===== src/rtl/control_mag_sync_pkg.sv =====
// Shared constants and types for the magnetron-enable controller.
// Inactive levels double as the synchronizer reset values.
package control_mag_sync_pkg;

  localparam int SYNC_STAGES_DEFAULT = 2;

  localparam logic START_INACTIVE = 1'b1;
  localparam logic STOP_INACTIVE  = 1'b1;
  localparam logic CLEAR_INACTIVE = 1'b1;
  localparam logic DOOR_OPEN      = 1'b0;
  localparam logic TIMER_IDLE     = 1'b0;

  localparam logic [0:0] ST_OFF = 1'b0;
  localparam logic [0:0] ST_ON  = 1'b1;

  typedef struct packed {
    logic startn;
    logic stopn;
    logic clearn;
    logic door_closed;
    logic timer_done;
  } mag_ctrl_t;

  // Any single clear source is enough to force the magnetron off.
  function automatic logic clear_active(mag_ctrl_t c);
    return (c.door_closed == DOOR_OPEN) | (c.stopn != STOP_INACTIVE) |
           (c.clearn != CLEAR_INACTIVE) | (c.timer_done != TIMER_IDLE);
  endfunction

endpackage


===== src/rtl/control_mag_sync_if.sv =====
// Control inputs and magnetron enable between keypad/door/timer and the driver.
interface control_mag_sync_if;
  logic startn;
  logic stopn;
  logic clearn;
  logic door_closed;
  logic timer_done;
  logic Q;

  modport master (
    output startn, stopn, clearn, door_closed, timer_done,
    input  Q
  );

  modport slave (
    input  startn, stopn, clearn, door_closed, timer_done,
    output Q
  );
endinterface


===== src/rtl/control_mag_sync_sync_chain.sv =====
// Flop chain synchronizer for one asynchronous control input.
// Reset loads the input's inactive level into every stage.
module sync_chain #(
  parameter int   STAGES    = 2,
  parameter logic RESET_VAL = 1'b0
) (
  input  logic clk,
  input  logic resetn,
  input  logic d,
  output logic q
);

  logic [STAGES-1:0] r;

  always_ff @(posedge clk) begin
    if (!resetn) begin
      r <= {STAGES{RESET_VAL}};
    end else begin
      r[0] <= d;
      for (int i = 1; i < STAGES; i++) begin
        r[i] <= r[i-1];
      end
    end
  end

  assign q = r[STAGES-1];

endmodule


===== src/rtl/control_mag_sync.sv =====
// Magnetron-enable set/reset bit: start sets, any clear source clears.
//   state  | meaning
//   ST_OFF | magnetron disabled (reset, door open, stop, clear, timer done)
//   ST_ON  | magnetron enabled after a start with the door closed
module control_mag_sync
  import control_mag_sync_pkg::*;
#(
  parameter int SYNC_STAGES = SYNC_STAGES_DEFAULT
) (
  input  logic                clk,
  input  logic                resetn,
  control_mag_sync_if.slave   mag
);

  logic s_startn;
  logic s_stopn;
  logic s_clearn;
  logic s_door_closed;
  logic s_timer_done;

  generate
    if (SYNC_STAGES == 0) begin : g_bypass
      assign s_startn      = mag.startn;
      assign s_stopn       = mag.stopn;
      assign s_clearn      = mag.clearn;
      assign s_door_closed = mag.door_closed;
      assign s_timer_done  = mag.timer_done;
    end else begin : g_sync
      sync_chain #(.STAGES(SYNC_STAGES), .RESET_VAL(START_INACTIVE)) u_startn (
        .clk(clk), .resetn(resetn), .d(mag.startn), .q(s_startn)
      );
      sync_chain #(.STAGES(SYNC_STAGES), .RESET_VAL(STOP_INACTIVE)) u_stopn (
        .clk(clk), .resetn(resetn), .d(mag.stopn), .q(s_stopn)
      );
      sync_chain #(.STAGES(SYNC_STAGES), .RESET_VAL(CLEAR_INACTIVE)) u_clearn (
        .clk(clk), .resetn(resetn), .d(mag.clearn), .q(s_clearn)
      );
      sync_chain #(.STAGES(SYNC_STAGES), .RESET_VAL(DOOR_OPEN)) u_door_closed (
        .clk(clk), .resetn(resetn), .d(mag.door_closed), .q(s_door_closed)
      );
      sync_chain #(.STAGES(SYNC_STAGES), .RESET_VAL(TIMER_IDLE)) u_timer_done (
        .clk(clk), .resetn(resetn), .d(mag.timer_done), .q(s_timer_done)
      );
    end
  endgenerate

  mag_ctrl_t  s_ctrl;
  logic       clr;
  logic       set;
  logic [0:0] state;

  assign s_ctrl = '{startn:      s_startn,
                    stopn:       s_stopn,
                    clearn:      s_clearn,
                    door_closed: s_door_closed,
                    timer_done:  s_timer_done};

  // Clear dominates: a held start cannot override an active clear source.
  assign clr = clear_active(s_ctrl);
  assign set = (s_ctrl.startn != START_INACTIVE) & ~clr;

  always_ff @(posedge clk) begin
    if (!resetn) begin
      state <= ST_OFF;
    end else if (clr) begin
      state <= ST_OFF;
    end else if (set) begin
      state <= ST_ON;
    end
  end

  assign mag.Q = state[0];

endmodule


===== src/flat_wrapper.sv =====
// flat-port wrapper written by rule: the top's interface ports become plain ports
module control_mag_sync_flat import control_mag_sync_pkg::*;
#(
  parameter int SYNC_STAGES = SYNC_STAGES_DEFAULT
)
  (clk, resetn, mag_startn, mag_stopn, mag_clearn, mag_door_closed, mag_timer_done, mag_Q);
  control_mag_sync_if mag_i ();
  input  logic clk;
  input  logic resetn;
  input wire logic [$bits(mag_i.startn)-1:0] mag_startn;
  input wire logic [$bits(mag_i.stopn)-1:0] mag_stopn;
  input wire logic [$bits(mag_i.clearn)-1:0] mag_clearn;
  input wire logic [$bits(mag_i.door_closed)-1:0] mag_door_closed;
  input wire logic [$bits(mag_i.timer_done)-1:0] mag_timer_done;
  output wire logic [$bits(mag_i.Q)-1:0] mag_Q;
  assign mag_i.startn = mag_startn;
  assign mag_i.stopn = mag_stopn;
  assign mag_i.clearn = mag_clearn;
  assign mag_i.door_closed = mag_door_closed;
  assign mag_i.timer_done = mag_timer_done;
  assign mag_Q = mag_i.Q;
  control_mag_sync #(.SYNC_STAGES(SYNC_STAGES)) u_core (.clk(clk), .resetn(resetn), .mag(mag_i));
endmodule

===== config.mk =====
export PLATFORM = ihp-sg13g2
export DESIGN_NAME = control_mag_sync_flat
export DESIGN_NICKNAME = d
export VERILOG_FILES = /design/src/rtl/control_mag_sync_pkg.sv /design/src/rtl/control_mag_sync_if.sv /design/src/rtl/control_mag_sync_sync_chain.sv /design/src/rtl/control_mag_sync.sv /design/src/flat_wrapper.sv
export SDC_FILE = /design/constraint.sdc
export NUM_CORES = 1
export LEC_CHECK = 0
export ABC_AREA = 1
export BUFFER_PORTS_ARGS = -buffer_cell sg13g2_buf_2
export CORE_AREA = 17 17 80 83
export CTS_CLUSTER_SIZE = 4
export DETAILED_ROUTE_END_ITERATION = 7
export DIE_AREA = 0 0 97 100
export GPL_TIMING_DRIVEN = 0
export SYNTH_ARGS = -nofsm -noshare
export SYNTH_HDL_FRONTEND = slang
export SYNTH_SLANG_ARGS = --single-unit

===== constraint.sdc =====
create_clock -name clk -period 1.3 [get_ports clk]
set_input_delay 0.26 -clock clk [delete_from_list [all_inputs] [get_ports clk]]
set_output_delay 0.26 -clock clk [all_outputs]
set_load 0.01 [all_outputs]

After elaboration in Yosys (flattened, before gate mapping)
Cells that the tools add are included.
{"block": "totals", "register_bits": 11, "input_bits": 7, "out_inout_bits": 1, "word_cells": 17}
{"block": "classes", "n_bitwise": 10, "reduce_logical": 1}
{"op": "1-bit NOT", "count": 6}
{"op": "1-bit OR", "count": 3}
{"op": "2-bit OR reduction", "count": 1}
{"op": "1-bit bitwise AND", "count": 1}

Longest topological paths before layout
Gate-level depths: netlist of run 1.
{"block": "depth", "depth_word": 6, "mapped_depth": 4, "depth_no_buf": 4}

By module
Synthesis of run 1 repeated with hierarchy kept, for this count alone.
{"block": "hier_totals", "cells_unflattened": 45, "hier_area_um2": 829.2}
{"mod": "sync_chain (u_core.g_sync.u_clearn ...)", "instances": 3, "cells_per_inst": 7, "area_per_inst_um2": 141.5, "seq_area_each_um2": 98.0}
{"mod": "sync_chain (u_core.g_sync.u_door_closed ...)", "instances": 2, "cells_per_inst": 7, "area_per_inst_um2": 139.7, "seq_area_each_um2": 98.0}
{"mod": "control_mag_sync", "instances": 1, "cells_per_inst": 10, "area_per_inst_um2": 125.2, "seq_area_each_um2": 49.0}

Least setup slack after synthesis of run 1
OpenSTA, ideal clock, no wires.
{"block": "synth_timing", "kind": "input-to-reg", "from": "in resetn", "to": "reg u_core.state (netlist: u_core.mag.Q)", "setup_ns": 0.119, "t_arrival_ns": 0.393, "required_time_ns": 1.181, "setup_slack_ns": 0.788, "path_stages": 4, "path_buffers": 0, "cell_sequence": "nand2_2 inv_2 nand2_2 nor2_2"}
{"block": "synth_via", "elab_chain_len": 2}
{"element": "from (decl)", "line_no": "flat_wrapper.sv:9", "source": "input logic resetn;"}
{"element": "1-bit NOT (no source line)"}
{"element": "2-bit OR reduction (no source line)"}
{"element": "to (signal assigned)", "line_no": "control_mag_sync.sv:64", "source": "state <= ST_OFF;"}
{"element": "to (signal assigned)", "line_no": "control_mag_sync.sv:66", "source": "state <= ST_OFF;"}
{"element": "to (signal assigned)", "line_no": "control_mag_sync.sv:68", "source": "state <= ST_ON;"}
{"element": "to (decl)", "line_no": "control_mag_sync.sv:50", "source": "logic [0:0] state;"}
Every way passes these cells.
A chain may end at the register's enable or synchronous reset.

Final worst setup path of run 1
{"block": "layout_timing", "from": "reg u_core.state (netlist: u_core.mag.Q)", "to": "out mag_Q"}
{"element": "to (decl)", "line_no": "flat_wrapper.sv:15", "source": "output wire logic [$bits(mag_i.Q)-1:0] mag_Q;"}
No word-level cell between the ends.

==> impl_metrics.toml, run 1 <==
[yosys]
ys_warn_count = 1
synth-seq-cells = 11
synth_cells = 35
yosysSeqAreaShare_pct = 70.7
yosysUniqueCellTypes = 9
synthesis.area_um2 = 762
syn-mean-instance-area_um2 = 21.8

[die]
die_x_um = 97
pin_count = 8
die_area_um2 = 9700
taps = 0
dieHeight_um = 100
initial_core_util_pct = 20.2
core_area_um2 = 3770
rows = 16

[worst_setup_path]
reg2reg_slack_ns = 0.84
required_ns = 1.04
setup.worst_path.start = "u_core.mag.Q$_SDFFE_PP0P_"
reg2regPathDepth = 4
critPathMaxStageDelay_ns = 0.19
criticalPathCategory = "reg -> out"
cp-start-kind = "flip-flop"
path_buf_inv = 1
endpoint_kind = "output port"
path_cells = "buf_2"
worstReg2RegStart = "u_core.g_sync.u_clearn.r[1]$_SDFF_PN1_"
worstPathArrival_ns = 0.43
crit_family = "flip-flops"
crit_slowest_cell = "dfrbpq_1"
crit_fanout = 2
reg2reg_to = "u_core.mag.Q$_SDFFE_PP0P_"

[routing]
drt_iter0_drc = 9
ant_nets = 0
vias_per_cell = 3.51
drc = 0
wire_per_inst_um = 13.2
finalWirelength_um = 754
vias = 200
firstDrtPassIters = 2

[placed_design]
gp_congestion = 0.470
dpl.hpwl_um = 601
io_buffers = 7
dp_slack_ns = 0.486
placed_area_um2 = 905

[global_route]
grt_pass1_vias = 249
gr-usage-all-layers_pct = 1.46
grt_overflow_total = 0
grt_antenna_before_repair = 0
grt_pass1_wl_um = 1350
grt_start_max_net_pins = 9

[timing]
tns_ns = 0
worst_slack_ns = 0.605
period_needed_ns = 0.695
maxSlewViolCount = 0
setup_viol = 0
fmax_mhz = 1440
hold_violations = 0
drv_fanout = 0
grt_setup_unrepaired = "no"
relSlewSlack_pct = 92.6
period_share_pct = 53.4
worstMarginPinSlew_ns = 0.185
fin_skew_ns = 0.000348

[clocking]
cts_resized = 0
clk_pin_slew_worst_paths_ns = 0.06
clockBufferDepth = 2
clock_sinks = 11
cts_hold_buf = 0
cts-root-buf = "buf_2"
cts_setup_buffers = 0
cts_tree = "done"
cts_made_buffers = 3
cts_max_level = 1
clk_latency_ns = 0.16

[power_and_ir_drop]
ir_drop_uv = 3470
p_per_area_nw_per_um2 = 634
power_leakage_nw = 180

[finish]
final-seq-area_um2 = 539
area_delta_synth_final_pct = 23.1
fin_util_pct = 24.9
nFillCells = 268
num-nets-final = 65
drive_gt1_share_pct = 36.8
antennaDiodeCount = 0
final_area_um2 = 938
multiInputGateArea_um2 = 151

[hold_path]
hold_class = "in -> reg"
hold_start = "mag_door_closed"
hold_path_end = "u_core.g_sync.u_door_closed.r[0]$_SDFF_PN0_"
hold_depth = 3

[flow_run]
maxCapViolations = 0

[run_status]
status = "complete, no violations"
layer usage:
metal,track usage (%),wire [um],up-vias
Metal1,-,-,141
Metal2,3.36,422,59
Metal3,2.58,332,0
Metal4,0,0,0
Metal5,0,0,-
synthesized netlist by cell type:
master	instances	area, um2
buf_8	1	23.6
tiehi	1	7.26
nand2b_1	6	54.4
nor2_2	1	10.9
inv_2	2	14.5
dfrbpq_1	11	539
inv_1	5	27.2
nand3_1	1	9.07
nand2_2	7	76.2
kinds of logic after synthesis:
| logic type | after synthesis | share of synthesized area [%] |
|---|---|---|
| and+or+nand+nor | 15 | 19.8 |
| DFF | 11 | 70.7 |
| other | 1 | 0.952 |
| buffers and inverters | 8 | 8.57 |
power by group:
group,switching (mW),internal [mW],total (mW)
Combinational,0.0124,0.0146,0.0270
Sequential,0.00241,0.452,0.454
Clock,0.0646,0.0483,0.113
Total,0.0795,0.515,0.595
cell usage in the layout, fill, tap and decap left out, drive strengths merged:
cell,instances
inv,8
tiehi,11
dfrbpq,11
nand2b,6
nand2,7
nand3,1
nor2,1
buf,12
through the flow:
| step | std cells | power, mW | hold WS [ns] |
|---|---|---|---|
| final | 57 | 0.595 | 0.238 |
| after global routing | 57 | 0.621 | 0.219 |
| after CTS | 57 | 0.604 | 0.229 |
| after detailed placement | 53 | 0.489 | 0.246 |
| after global placement | 52 | 0.487 | 0.247 |
| after floorplan | 45 | 0.479 | 0.243 |
sequential cells by signal, summed over array words and instances, names as in the netlist:
name / flops
u_core.g_sync.u_startn.r: 2
u_core.g_sync.u_timer_done.r: 2
u_core.g_sync.u_clearn.r: 2
u_core.mag.Q: 1
u_core.g_sync.u_door_closed.r: 2
u_core.g_sync.u_stopn.r: 2
final cells by class:
cell class,instances,area share [%]
flip-flops and latches,11,57.4
multi-input cells,15,16.1
tie cells,11,8.51
repair buffers,8,7.54
inverters,7,4.45
clock buffers,3,2.90
plain buffers,1,2.51
clock inverters,1,0.580
worst max path at each step:
stage,end,slack (ns),cells after the start
floorplan,u_core.mag.Q$_SDFFE_PP0P_,0.79,4
global placement,u_core.mag.Q$_SDFFE_PP0P_,0.69,5
detailed placement,u_core.g_sync.u_door_closed.r[1]$_SDFF_PN0_,0.49,5
CTS,mag_Q,0.58,1
global route,mag_Q,0.56,1
finish,mag_Q,0.61,1
(Power assumes the default switching activity.)
==> run 2: changes to the inputs <==
ABC_AREA = 0   (was 1)
clock period = 0.8 ns   (was 1.3 ns; I/O delays follow)
==> impl_metrics.toml, run 2 <==
[power_and_ir_drop]
combPwrFrac_pct = 4.0
power_leakage_nw = 181
switching_power_mw = 0.124
ir_drop_uv = 8560
clock_power_share_pct = 19.2
p_per_area_nw_per_um2 = 1090
internal_power_mw = 0.836
seq_power_share_pct = 76.7
p_sw_share_pct = 12.9

[global_route]
grt_pass1_vias = 213
grt_antenna_before_repair = 0
grt_start_max_net_pins = 9
grt_overflow_total = 0
gr-usage-all-layers_pct = 1.40
grt_pass1_wl_um = 1220

[clocking]
cts_hold_buf = 0
cts_tree = "done"
cts_max_level = 1
clockBufferDepth = 2
cts_resized = 0
cts_setup_buffers = 0
cts-root-buf = "buf_2"
clock_sinks = 11
clk_latency_ns = 0.16
cts_made_buffers = 3
clk_pin_slew_worst_paths_ns = 0.06

[hold_path]
hold_start = "mag_timer_done"
hold_depth = 2
hold_path_end = "u_core.g_sync.u_timer_done.r[0]$_SDFF_PN0_"
hold_class = "in -> reg"

[routing]
vias = 178
wire_per_inst_um = 14.3
ant_nets = 0
wl_metal4_um = 0
firstDrtPassIters = 2
wl_metal3_um = 333
drc = 0
wl_metal2_um = 368
finalWirelength_um = 702
vias_per_cell = 3.63
drt_iter0_drc = 16

[yosys]
yosys.area.top_type = "dfrbpq_1"
synth_area_leaders = "dfrbpq_1 76%, nand2b_1 7.7%, and2_1 5.1%"
syn-mean-instance-area_um2 = 26.1
synth-seq-cells = 11
yosysUniqueCellTypes = 9
yosys_most_used_dff = "dfrbpq_1"
synthesis.area_um2 = 706
synth_top_area_share_pct = 76.3
ys_warn_count = 1
yosysMostFrequentCell = "dfrbpq_1"
synth.top_cells.by_count = "11 x dfrbpq_1, 6 x nand2b_1, 4 x and2_1"
synth_cells = 27
yosysSeqAreaShare_pct = 76.3

[worst_setup_path]
required_ns = 0.64
worstPathArrival_ns = 0.44
endpoint_kind = "output port"
critPathMaxStageDelay_ns = 0.19
reg2reg_slack_ns = 0.32
cp-start-kind = "flip-flop"
path_cells = "buf_2"
worstReg2RegStart = "u_core.g_sync.u_timer_done.r[1]$_SDFF_PN0_"
reg2reg_to = "u_core.mag.Q$_SDFFE_PP0P_"
criticalPathCategory = "reg -> out"
reg2regPathDepth = 2
crit_slowest_cell = "dfrbpq_1"
crit_family = "flip-flops"
path_buf_inv = 1
crit_fanout = 2

[timing]
setup_viol = 0
relSlewSlack_pct = 94.8
worst_slack_ns = 0.202
period_share_pct = 74.7
fin_skew_ns = 0.000382
drv_fanout = 0
hold_violations = 0
grt_setup_unrepaired = "no"
fmax_mhz = 1670
worstMarginPinSlew_ns = 0.131
maxSlewViolCount = 0
tns_ns = 0
period_needed_ns = 0.598

[finish]
antennaDiodeCount = 0
num-nets-final = 57
multiInputGateArea_um2 = 136
final-seq-area_um2 = 539
nFillCells = 279
final_cell_mix = "11 x dfrbpq_1, 11 x tiehi, 10 x buf_2, 6 x nand2b_1, 4 x and2_1"
area_delta_synth_final_pct = 24.9
drive_gt1_share_pct = 24.5

[flow_run]
maxCapViolations = 0

[die]
die_x_um = 97
core_area_um2 = 3770
pin_count = 8
die_area_um2 = 9700
taps = 0
rows = 16
dieHeight_um = 100
initial_core_util_pct = 18.7

[run_status]
status = "complete, no violations"

[placed_design]
dp_slack_ns = 0.125
io_buffers = 7
gp_congestion = 0.471
==> run 2: metal layers <==
layer	share of wire (%)	up-vias	global-route usage, %
Metal1	-	125	-
Metal2	52	53	3.04
Metal3	47	0	2.62
Metal4	0	0	0
Metal5	0	-	0
==> run 2: power by group through the flow <==
stage / logic (mW) / clock network (mW) / registers, mW
floorplan: 0.0254 / 0 / 0.748
global placement: 0.0370 / 0 / 0.748
detailed placement: 0.0387 / 0 / 0.748
CTS: 0.0389 / 0.197 / 0.736
global route: 0.0448 / 0.220 / 0.736
finish: 0.0389 / 0.185 / 0.737
==> run 2: cells by family (layout without fill, tap and decap cells) <==
family                 after synthesis  after routing  synth area share (%)
buffers and inverters                1             13                  3.34
other                                1             11                  1.03
AND/OR/NAND/NOR                     14             14                  19.3
flip-flops                          11             11                  76.3
==> run 2: through the flow <==
| step | util [%] | hold slack [ns] | area (um2) | total power, mW | cells |
|---|---|---|---|---|---|
| 2_1_floorplan | - | 0.249 | 778 | 0.773 | 37 |
| 3_3_place_gp | 22.3 | 0.252 | 842 | 0.785 | 44 |
| 3_5_place_dp | 22.5 | 0.254 | 849 | 0.787 | 45 |
| 4_1_cts | 23.4 | 0.138 | 882 | 0.972 | 49 |
| 5_1_grt | 23.4 | 0.133 | 882 | 1.00 | 49 |
| 6_report | 23.4 | 0.146 | 882 | 0.961 | 49 |
==> run 2: worst reg2reg max path, stage by stage, from the launching register on <==
cell	delay, ns
dfrbpq_1	0.18
nand3b_1	0.11
nor3_2	0.07
==> run 2: worst max path at each step <==
| stage | start | to | depth (start not counted) |
|---|---|---|---|
| 2_1_floorplan | u_core.g_sync.u_timer_done.r[1]$_SDFF_PN0_ | u_core.mag.Q$_SDFFE_PP0P_ | 2 |
| 3_3_place_gp | resetn | u_core.g_sync.u_door_closed.r[0]$_SDFF_PN0_ | 3 |
| 3_5_place_dp | resetn | u_core.g_sync.u_timer_done.r[1]$_SDFF_PN0_ | 4 |
| 4_1_cts | u_core.mag.Q$_SDFFE_PP0P_ | mag_Q | 1 |
| 5_1_grt | u_core.mag.Q$_SDFFE_PP0P_ | mag_Q | 1 |
| 6_report | u_core.mag.Q$_SDFFE_PP0P_ | mag_Q | 1 |
==> run 2: cell type report <==
cell class,count,share of cell area (%)
timing repair buffer,8,8.02
clock inverter,1,0.617
sequential,11,61.1
multi-input combinational,14,15.4
tie,11,9.05
clock buffer,3,3.09
buffer,1,2.67
